===== config.mk =====
export PLATFORM = ihp-sg13g2
export DESIGN_NAME = dual_diagonal_multiply_flat
export DESIGN_NICKNAME = d
export VERILOG_FILES = /design/src/rtl/dual_diagonal_multiply_if.sv /design/src/rtl/dual_diagonal_multiply.sv /design/src/flat_wrapper.sv
export SDC_FILE = /design/constraint.sdc
export NUM_CORES = 1
export LEC_CHECK = 0
export ABC_AREA = 1
export BUFFER_PORTS_ARGS = -buffer_cell sg13g2_buf_4
export CAP_MARGIN = 5
export CORE_MARGIN = 25
export CORE_UTILIZATION = 55
export DETAILED_ROUTE_END_ITERATION = 10
export HOLD_SLACK_MARGIN = 0.05
export PLACE_DENSITY = 0.9
export SYNTH_ARGS = -nofsm -noshare
export SYNTH_HDL_FRONTEND = slang
export SYNTH_SLANG_ARGS = --single-unit

===== constraint.sdc =====
create_clock -name i_clock -period 1.4 [get_ports i_clock]
set_clock_uncertainty 0.2 [all_clocks]
set_input_delay 0.21 -clock i_clock [delete_from_list [all_inputs] [get_ports i_clock]]
set_output_delay 0.21 -clock i_clock [all_outputs]
set_load 0.05 [all_outputs]

===== src/rtl/dual_diagonal_multiply_if.sv =====
// Stream bundle for dual_diagonal_multiply: parity-domain input stream and differenced output stream.
// Carries i_in_last only when DUAL_DIAGONAL_MULTIPLY_LAST_IN_EN is defined.
interface dual_diagonal_multiply_if #(
  parameter int unsigned WIDTH = 8
);
  logic [WIDTH-1:0] i_in_data;
  logic             i_in_valid;
  logic             o_in_ready;
`ifdef DUAL_DIAGONAL_MULTIPLY_LAST_IN_EN
  logic             i_in_last;
`endif
  logic [WIDTH-1:0] o_out_data;
  logic             o_out_valid;
  logic             o_out_last;
  logic             i_out_ready;

  modport master (
    output i_in_data,
    output i_in_valid,
    input  o_in_ready,
`ifdef DUAL_DIAGONAL_MULTIPLY_LAST_IN_EN
    output i_in_last,
`endif
    input  o_out_data,
    input  o_out_valid,
    input  o_out_last,
    output i_out_ready
  );

  modport slave (
    input  i_in_data,
    input  i_in_valid,
    output o_in_ready,
`ifdef DUAL_DIAGONAL_MULTIPLY_LAST_IN_EN
    input  i_in_last,
`endif
    output o_out_data,
    output o_out_valid,
    output o_out_last,
    input  i_out_ready
  );
endinterface


===== src/rtl/dual_diagonal_multiply.sv =====
// Differencing stage: out[k] = in[k] ^ in[k-1] within each vector, latency 1, full throughput.
// Optional macro DUAL_DIAGONAL_MULTIPLY_LAST_IN_EN adds an i_in_last early-terminate input.
module dual_diagonal_multiply #(
  parameter int unsigned WIDTH     = 8,
  parameter int unsigned NUM_WORDS = 1024
) (
  input logic                    i_clock,
  input logic                    i_reset_n,
  dual_diagonal_multiply_if.slave bus
);

  localparam int unsigned CntW = (NUM_WORDS > 1) ? $clog2(NUM_WORDS) : 1;
  localparam logic [CntW-1:0] LastCnt = CntW'(NUM_WORDS - 1);

  // Assertion is asynchronous; release is retimed to i_clock.
  logic [1:0] rst_sync_q;
  logic       rst_int_n;

  always_ff @(posedge i_clock or negedge i_reset_n) begin
    if (!i_reset_n) begin
      rst_sync_q <= 2'b00;
    end else begin
      rst_sync_q <= {rst_sync_q[0], 1'b1};
    end
  end

  assign rst_int_n = rst_sync_q[1];

  logic [WIDTH-1:0] out_data_q, out_data_d;
  logic             out_valid_q, out_valid_d;
  logic             out_last_q, out_last_d;
  logic [WIDTH-1:0] prev_q, prev_d;
  logic [CntW-1:0]  cnt_q, cnt_d;
  logic             in_fire;
  logic             word_last;

  assign bus.o_in_ready  = ~out_valid_q | bus.i_out_ready;
  assign bus.o_out_data  = out_data_q;
  assign bus.o_out_valid = out_valid_q;
  assign bus.o_out_last  = out_last_q;

  assign in_fire = bus.i_in_valid & bus.o_in_ready;

`ifdef DUAL_DIAGONAL_MULTIPLY_LAST_IN_EN
  assign word_last = (cnt_q == LastCnt) | bus.i_in_last;
`else
  assign word_last = (cnt_q == LastCnt);
`endif

  always_comb begin
    out_data_d  = out_data_q;
    out_valid_d = out_valid_q;
    out_last_d  = out_last_q;
    prev_d      = prev_q;
    cnt_d       = cnt_q;
    if (in_fire) begin
      out_data_d  = bus.i_in_data ^ prev_q;
      out_valid_d = 1'b1;
      out_last_d  = word_last;
      // The next vector starts with no predecessor, so its first word passes through.
      prev_d      = word_last ? '0 : bus.i_in_data;
      cnt_d       = word_last ? '0 : cnt_q + 1'b1;
    end else if (bus.i_out_ready) begin
      out_valid_d = 1'b0;
    end
  end

  always_ff @(posedge i_clock or negedge rst_int_n) begin
    if (!rst_int_n) begin
      out_data_q  <= '0;
      out_valid_q <= 1'b0;
      out_last_q  <= 1'b0;
      prev_q      <= '0;
      cnt_q       <= '0;
    end else begin
      out_data_q  <= out_data_d;
      out_valid_q <= out_valid_d;
      out_last_q  <= out_last_d;
      prev_q      <= prev_d;
      cnt_q       <= cnt_d;
    end
  end

endmodule


===== src/flat_wrapper.sv =====
// flat-port wrapper written by rule: the top's interface ports become plain ports
module dual_diagonal_multiply_flat 
#(
  parameter int unsigned WIDTH     = 8,
  parameter int unsigned NUM_WORDS = 1024
)
  (i_clock, i_reset_n, bus_i_in_data, bus_i_in_valid, bus_o_in_ready, bus_o_out_data, bus_o_out_valid, bus_o_out_last, bus_i_out_ready);
  dual_diagonal_multiply_if #(.WIDTH(WIDTH)) bus_i ();
  input logic i_clock;
  input logic i_reset_n;
  input wire logic [$bits(bus_i.i_in_data)-1:0] bus_i_in_data;
  input wire logic [$bits(bus_i.i_in_valid)-1:0] bus_i_in_valid;
  output wire logic [$bits(bus_i.o_in_ready)-1:0] bus_o_in_ready;
  output wire logic [$bits(bus_i.o_out_data)-1:0] bus_o_out_data;
  output wire logic [$bits(bus_i.o_out_valid)-1:0] bus_o_out_valid;
  output wire logic [$bits(bus_i.o_out_last)-1:0] bus_o_out_last;
  input wire logic [$bits(bus_i.i_out_ready)-1:0] bus_i_out_ready;
  assign bus_i.i_in_data = bus_i_in_data;
  assign bus_i.i_in_valid = bus_i_in_valid;
  assign bus_o_in_ready = bus_i.o_in_ready;
  assign bus_o_out_data = bus_i.o_out_data;
  assign bus_o_out_valid = bus_i.o_out_valid;
  assign bus_o_out_last = bus_i.o_out_last;
  assign bus_i.i_out_ready = bus_i_out_ready;
  dual_diagonal_multiply #(.WIDTH(WIDTH), .NUM_WORDS(NUM_WORDS)) u_core (.i_clock(i_clock), .i_reset_n(i_reset_n), .bus(bus_i));
endmodule

===== ihp-sg13g2_excerpts/config.mk =====
# Excerpt of ihp-sg13g2/config.mk
# The design's config.mk overrides what is set with ?=.
export DONT_USE_CELLS += \
sg13g2_lgcp_1 \
sg13g2_sighold \
sg13g2_slgcp_1 \
sg13g2_dfrbp_2
export IO_PLACER_V ?= Metal2
export IO_PLACER_H ?= Metal3
export MIN_ROUTING_LAYER    ?= Metal2
export MAX_ROUTING_LAYER    ?= Metal5

===== ihp-sg13g2_excerpts/tech.lef =====
# Excerpt of ihp-sg13g2/lef/sg13g2_tech.lef
LAYER Metal1
  TYPE ROUTING ;
  DIRECTION HORIZONTAL ;
  PITCH 0.42 ;
  WIDTH 0.16 ;
END Metal1
LAYER Metal2
  TYPE ROUTING ;
  DIRECTION VERTICAL ;
  PITCH 0.48 ;
  WIDTH 0.20 ;
END Metal2
LAYER Metal3
  TYPE ROUTING ;
  DIRECTION HORIZONTAL ;
  PITCH 0.42 ;
  WIDTH 0.20 ;
END Metal3
LAYER Metal4
  TYPE ROUTING ;
  DIRECTION VERTICAL ;
  PITCH 0.48 ;
  WIDTH 0.20 ;
END Metal4
LAYER Metal5
  TYPE ROUTING ;
  DIRECTION HORIZONTAL ;
  PITCH 0.42 ;
  WIDTH 0.20 ;
END Metal5
# Excerpt of ihp-sg13g2/lef/sg13g2_stdcell.lef
SITE CoreSite
  CLASS CORE ;
  SIZE 0.48 BY 3.78 ;
END CoreSite

===== ihp-sg13g2_excerpts/setRC.tcl =====
# Excerpt of ihp-sg13g2/setRC.tcl
# Resistance in kohm and capacitance in pF, per um of wire. Final timing uses extracted values instead.
set_layer_rc -layer Metal2 -resistance 2.53519E-03 -capacitance 1.69121E-04
set_layer_rc -layer Metal3 -resistance 1.54329E-03 -capacitance 1.82832E-04
set_layer_rc -layer Metal4 -resistance 6.31424E-04 -capacitance 1.66454E-04
set_layer_rc -layer Metal5 -resistance 6.84051E-04 -capacitance 8.57431E-05
set_wire_rc -signal -resistance 2.07259E-03 -capacitance 1.73072E-04
set_wire_rc -clock -resistance 2.48603E-03 -capacitance 1.44812E-04

===== ihp-sg13g2_excerpts/cells.lib =====
/* Excerpt of the cell library that the flow read, with its values unchanged. It holds, for a
   selection of cell families, the type with the most instances after synthesis. It also covers part
   of the worst setup path after layout. Delay tables are given for some arcs of that path. Other
   cells, attributes and tables are omitted. */
/* ihp-sg13g2/lib/sg13g2_stdcell_typ_1p20V_25C.lib */
library (sg13g2_stdcell_typ_1p20V_25C) {
  delay_model : table_lookup;
  capacitive_load_unit (1,pf);
  leakage_power_unit : "1pW";
  time_unit : "1ns";
  voltage_unit : "1V";
  nom_temperature : 25;
  nom_voltage : 1.2;
  operating_conditions (sg13g2_stdcell_typ_1p20V_25C) {
    process : 1;
    temperature : 25;
    voltage : 1.2;
  }
  lu_table_template (TIMING_DELAY_7x7ds1) {
    variable_1 : input_net_transition;
    variable_2 : total_output_net_capacitance;
  }
  cell (sg13g2_dfrbpq_1) {
    area : 48.9888;
    cell_leakage_power : 510.516;
    pin (Q) {
      direction : "output";
      function : "IQ";
    }
    pin (CLK) {
      direction : "input";
      capacitance : 0.00276968;
    }
    pin (D) {
      direction : "input";
      capacitance : 0.00141962;
    }
    pin (RESET_B) {
      direction : "input";
      capacitance : 0.00508666;
    }
    ff (IQ,IQN) {
      clear : "RESET_B'";
      clocked_on : "CLK";
      next_state : "D";
    }
  }
  cell (sg13g2_dlygate4sd3_1) {
    area : 16.3296;
    pin (X) {
      direction : "output";
      function : "A";
      timing () {
        related_pin : "A";
        timing_sense : positive_unate;
        timing_type : combinational;
        cell_rise (TIMING_DELAY_7x7ds1) {
          index_1 ("0.0186, 0.0966, 0.174, 0.3294, 0.6408, 1.263, 2.5074");
          index_2 ("0.001, 0.0234, 0.039, 0.0648, 0.108, 0.18, 0.3");
          values ( \
            "0.345051, 0.422955, 0.467798, 0.540285, 0.660611, 0.859992, 1.19218", \
            "0.385669, 0.463611, 0.508373, 0.581009, 0.70106, 0.900757, 1.23277", \
            "0.415674, 0.493533, 0.53849, 0.610883, 0.731079, 0.930462, 1.26296", \
            "0.461351, 0.539393, 0.584227, 0.656789, 0.776793, 0.976513, 1.30874", \
            "0.528205, 0.60632, 0.651133, 0.723748, 0.843957, 1.04332, 1.37549", \
            "0.623385, 0.701443, 0.746487, 0.818748, 0.938895, 1.13876, 1.4709", \
            "0.743936, 0.822147, 0.867085, 0.939523, 1.05976, 1.25922, 1.59155" \
          );
        }
      }
    }
    pin (A) {
      direction : "input";
      capacitance : 0.00150175;
    }
  }
  cell (sg13g2_inv_1) {
    area : 5.4432;
    pin (Y) {
      direction : "output";
      function : "!(A)";
      timing () {
        related_pin : "A";
        timing_sense : negative_unate;
        timing_type : combinational;
        cell_fall (TIMING_DELAY_7x7ds1) {
          index_1 ("0.0186, 0.0966, 0.174, 0.3294, 0.6408, 1.263, 2.5074");
          index_2 ("0.001, 0.0234, 0.039, 0.0648, 0.108, 0.18, 0.3");
          values ( \
            "0.0198838, 0.0721482, 0.106608, 0.163526, 0.258838, 0.417664, 0.68239", \
            "0.0396842, 0.11785, 0.155482, 0.21366, 0.309006, 0.467732, 0.732414", \
            "0.0504068, 0.151895, 0.196172, 0.259858, 0.357974, 0.517016, 0.781368", \
            "0.0639681, 0.20284, 0.259958, 0.33725, 0.447722, 0.613551, 0.87889", \
            "0.0825663, 0.278092, 0.355484, 0.457674, 0.59548, 0.788178, 1.07181", \
            "0.10692, 0.382434, 0.493138, 0.633677, 0.820791, 1.06594, 1.40599", \
            "0.138582, 0.518518, 0.678865, 0.883179, 1.1421, 1.4823, 1.92415" \
          );
        }
      }
    }
    pin (A) {
      direction : "input";
      capacitance : 0.00286745;
    }
  }
  cell (sg13g2_nand2_1) {
    area : 7.2576;
    cell_leakage_power : 81.2456;
    pin (Y) {
      direction : "output";
      function : "!(A*B)";
    }
    pin (A) {
      direction : "input";
      capacitance : 0.00288593;
    }
    pin (B) {
      direction : "input";
      capacitance : 0.00297812;
    }
  }
  cell (sg13g2_xnor2_1) {
    area : 14.5152;
    cell_leakage_power : 194.767;
    pin (Y) {
      direction : "output";
      function : "!(A^B)";
    }
    pin (A) {
      direction : "input";
      capacitance : 0.00562179;
    }
    pin (B) {
      direction : "input";
      capacitance : 0.00508831;
    }
  }
}

Yosys cells after proc, flatten, opt, wreduce, memory -nomap -nowiden
Index checks and enable logic that the tools add are counted.
- register bits: 30
- add/sub/neg operators: 1
- equality and inequality tests: 1
- muxes and demuxes: 4
- bitwise gates (word level): 4
- reduce and logical (&&, ||, !) cells: 1
- operator list (cell ; count):
    10-bit by 1-bit adder with 10-bit output, second input constant ; 1
    10-bit equality test, second input constant ; 1
    10-bit 2-to-1 mux ; 1
    8-bit 2-to-1 mux ; 1
    8-bit XOR ; 1
    1-bit 2-to-1 mux ; 2
    2-bit nonzero test ; 1
    1-bit AND ; 1
    1-bit inverter ; 1
    1-bit bitwise OR ; 1

Logic depth before layout (Yosys ltp)
- word-level depth: 4
- mapped depth: 8
- mapped depth without buffers: 7

Worst setup path after synthesis
No wires, ideal clock.
- path kind: register -> register
- start: register u_core.cnt_q[0]
- end: register u_core.prev_q[0]
- setup time: 0.119 ns
- arrival: 0.884 ns
- data required time: 1.081 ns
- slack: 0.198 ns
- stages on the path, launching flop included: 9
- path through: dfrbpq_1 > nand2_2 > nor3_2 > nand4_1 > nor2_2 > nand3_1 > buf_4 > nand2_1 > nand2_1
- word-level cells in the longest chain between the ends: 2
- RTL lines (element ; RTL line ; text):
    start, declared ; dual_diagonal_multiply.sv:33 ; logic [CntW-1:0] cnt_q, cnt_d;
    start signal, assigned ; dual_diagonal_multiply.sv:80 ; cnt_q <= cnt_d;
    10-bit equality test ; dual_diagonal_multiply.sv:47 ; assign word_last = (cnt_q == LastCnt);
    8-bit 2-to-1 mux ; dual_diagonal_multiply.sv:61 ; prev_d = word_last ? '0 : bus.i_in_data;
    end signal, assigned ; dual_diagonal_multiply.sv:79 ; prev_q <= prev_d;
    end, declared ; dual_diagonal_multiply.sv:32 ; logic [WIDTH-1:0] prev_q, prev_d;
Every way passes these cells.
A chain may end at the register's enable or synchronous reset.

Worst setup path after layout
- start: input bus_i_in_valid
- end: register u_core.cnt_q[6]
- word-level cells in the longest chain between the ends: 1
- RTL lines (element ; RTL line ; text):
    start, declared ; flat_wrapper.sv:12 ; input wire logic [$bits(bus_i.i_in_valid)-1:0] bus_i_in_valid;
    1-bit AND ; dual_diagonal_multiply.sv:42 ; assign in_fire = bus.i_in_valid & bus.o_in_ready;
Every way passes these cells.

The excerpt's cells in the synthesized netlist
- cells by type (cell ; count ; area (um^2)):
    nand2_1 ; 31 ; 225.0
    dfrbpq_1 ; 30 ; 1469.7
    xnor2_1 ; 15 ; 217.7
    inv_1 ; 8 ; 43.5
    types not in the excerpt (14) ; 49 ; 451.8
    all cells ; 133 ; 2407.7

Slew, load and delay along the final worst setup path
With extracted wires. A load is pins plus wire; the timer also models wire resistance, so a delay can differ from the table's value at that load.
- path kind: input -> register
- input arrival: 0.2100 ns
- arcs (cell ; arc ; transitions ; input wire delay (ns) ; input slew (ns) ; fanout ; load (pF) ; cell delay (ns)):
    buf_4 ; A to X ; rise to rise ; 0.0000 ; 0.0001 ; 1 ; 0.0020 ; 0.0618
    dlygate4sd3_1 ; A to X ; rise to rise ; 0.0000 ; 0.0193 ; 1 ; 0.0040 ; 0.3557
    inv_1 ; A to Y ; rise to fall ; 0.0000 ; 0.0379 ; 2 ; 0.0102 ; 0.0489
    nor2_2 ; B to Y ; fall to rise ; 0.0001 ; 0.0400 ; 6 ; 0.0292 ; 0.1256
    buf_2 ; A to X ; rise to rise ; 0.0001 ; 0.1350 ; 8 ; 0.0350 ; 0.1586
    nand4_1 ; C to Y ; rise to fall ; 0.0002 ; 0.0823 ; 1 ; 0.0098 ; 0.1714
    xnor2_1 ; B to Y ; fall to fall ; 0.0001 ; 0.1423 ; 1 ; 0.0025 ; 0.1227
- arrival: 1.2553 ns
- data required time: 1.3114 ns
- slack: 0.0561 ns

==> run metrics <==
mapped cell area 0.00241 mm^2; CTS max path bufs 2; antenna viol nets, final 0; largest net degree at the start of global routing 9; initial antenna violation count 0; Rows 17; type of origin of the critical path input pin; Worst-Margin Slew 0.222 ns; main combinational cell family by area after synthesis simple AND/OR/NAND/NOR gates; mux contribution to synthesized area 0%; ant diodes 0; Worst path slowest cell dlygate4sd3_1; clock sinks 30; Root Buffer Master buf_2; min-delay worst type register to register; DP Wirelength 2910 um; Post-Syn Instances 133; gpl congestion 0.467; setup tns final 0 ns; fraction of layout cells with a size suffix above 1 22.7%; P_leak 0.0926 uW; port bufs 22; HP Start u_core.cnt_q[6]; Highest Clock Rate 0.744 GHz; most frequent cells in the layout nand2_1 (31), dfrbpq_1 (29), buf_4 (22); status completed; post-layout min period 1.34 ns; max-slew violations 0; Distinct cells, synth 18; max-fanout violation count 0; Synthesis Warnings 1; dpl ws 0.0355 ns; most common cell after layout, fill and taps aside nand2_1; Setup WS post-layout 0.0561 ns; GR Overflow Total 0; R2R Path Start u_core.cnt_q[0]; DRT iter0 DRCs 39; Wirelength per Cell 21.4 um; max_cap viols 0; worst setup path class input pin to register; core footprint 0.00419 mm^2; CP max stage delay 0.36 ns; DIE AREA 0.0135 mm^2; Final #Nets 197; Worst EP required 1.31 ns; TritonCTS clock tree built; XOR/XNOR share of the synthesized area 9.65%; VDD IR max 6060 uV; Vias/cell 5.37; Mapped Avg Cell Area 18.1 um^2; RSZ-0062 raised after global routing no; tap cells 0; sequential area share after synthesis 61.0%; worst slew margin relative to its limit 91.1%; Worst Path Arrival 1.26 ns; Critical Path Fanout Max 8; P per Cell Area 696 mW/mm^2; drt drc 0; crit path cell chain buf_4 -> dlygate4sd3_1 -> inv_1 -> nor2_2 -> buf_2 -> nand4_1 -> xnor2_1; fin crit share 96.0%; Starting Density 57.4%; Setup crit start bus_i_in_valid; final setup fails 0; Hold Vio Cnt, Final 0; CTS buffer count 9; final WL 3950 um; Die H 116 um; I/O pins 23; CP Capture Type register; FF+latch count, synth 30; Hold WS 0.0942 ns; DRT Pass-1 Iters 4; simple-gate share of the synthesized area 21.7%; clock transition at the registers of the reported paths 0.05 ns; H-Tree Depth 3; detailed-route via count 994; first-pass GRT wire length 6750 um; GR Util All Layers 4.53%; Die W 116 um; number of global-route vias before repair 1108; Area Growth Syn to Fin 27.4%; Compound-Gate Fraction of Synth Area 3.39%; Mapped Nets 145; Clk Latency, worst-skew pair 0.22 ns
-- synth_stat cells, drive strengths merged --
master	number	area, um^2
nor2b	9	81.6
inv	9	50.8
buf	4	43.5
nand3	6	54.4
tiehi	1	7.26
nor2	12	94.3
nand2	32	236
xor2	1	14.5
nand4	2	21.8
nor3	3	34.5
dfrbpq	30	1470
xnor2	15	218
a21oi	9	81.6
-- flip-flops by register name, summed over array words and instances, names as in the netlist --
| signal | flops |
|---|---|
| u_core.prev_q | 8 |
| u_core.bus.o_out_last | 1 |
| u_core.bus.o_out_data | 8 |
| u_core.rst_sync_q | 2 |
| u_core.bus.o_out_valid | 1 |
| u_core.cnt_q | 10 |
-- timing repair --
| action | in CTS | in global routing |
|---|---|---|
| hold buffers | 12 | 0 |
| endpoints found under the hold margin | 21 | 0 |
| setup buffers | 0 | 1 |
| setup endpoints to repair | 0 | 13 |
| resized for setup | 0 | 4 |
-- stage by stage --
| step | total power [uW] | util [%] | std cells | cell area, um^2 |
|---|---|---|---|---|
| after floorplan | 1680 | - | 133 | 2410 |
| after global placement | 1790 | 65.8 | 161 | 2760 |
| after detailed placement | 1810 | 65.8 | 161 | 2760 |
| after CTS | 2150 | 72.7 | 184 | 3050 |
| after global routing | 2240 | 73.1 | 185 | 3070 |
| final | 2140 | 73.1 | 185 | 3070 |
-- critical path, delay by kind of cell --
kind / cells / cell delay, ns
buffers and inverters: 4 / 0.63
xor gates and xnor gates: 1 / 0.12
and+or+nand+nor: 2 / 0.30
-- cells by family after synthesis --
kind of cell | count (synthesis)
and+or+nand+nor | 64
DFF | 30
xor gates and xnor gates | 16
buffers and inverters | 13
AOI/OAI and AO/OA | 9
other | 1
-- layout make-up --
type	instances	area (um^2)
Clock buffer	9	81.6
Clock inverter	2	10.9
Timing Repair Buffer	45	602
Tie cell	1	7.26
Inverter	9	50.8
Fill cell	190	1130
Sequential cell	30	1470
Multi-Input combinational cell	89	844
-- final timing paths --
check,slack [ns],cells past startpoint,to
worst max-delay path,0.06,7,u_core.cnt_q[6]
worst min-delay path,0.09,1,u_core.cnt_q[6]
worst max register to register,0.11,8,u_core.prev_q[7]
worst min register to register,0.09,1,u_core.cnt_q[6]
max in group asynchronous,0.47,1,u_core.bus.o_out_last
min in group asynchronous,0.23,0,u_core.cnt_q[0]
-- per-layer routing --
metal / vias to the layer above / GRT usage (%) / wire [um] / share of wire (%)
Metal1: 542 / - / - / -
Metal2: 429 / 11.5 / 2130 / 54
Metal3: 23 / 7.12 / 1710 / 43
Metal4: 0 / 0.0340 / 111 / 2.8
Metal5: - / 0 / 0 / 0
-- power by group --
part	internal, uW	total [uW]	switching [uW]
combinational	174	372	198
sequential	1370	1450	82.4
clock	130	313	183
total	1670	2140	463
Note: power is estimated with default switching activity, not from simulation.
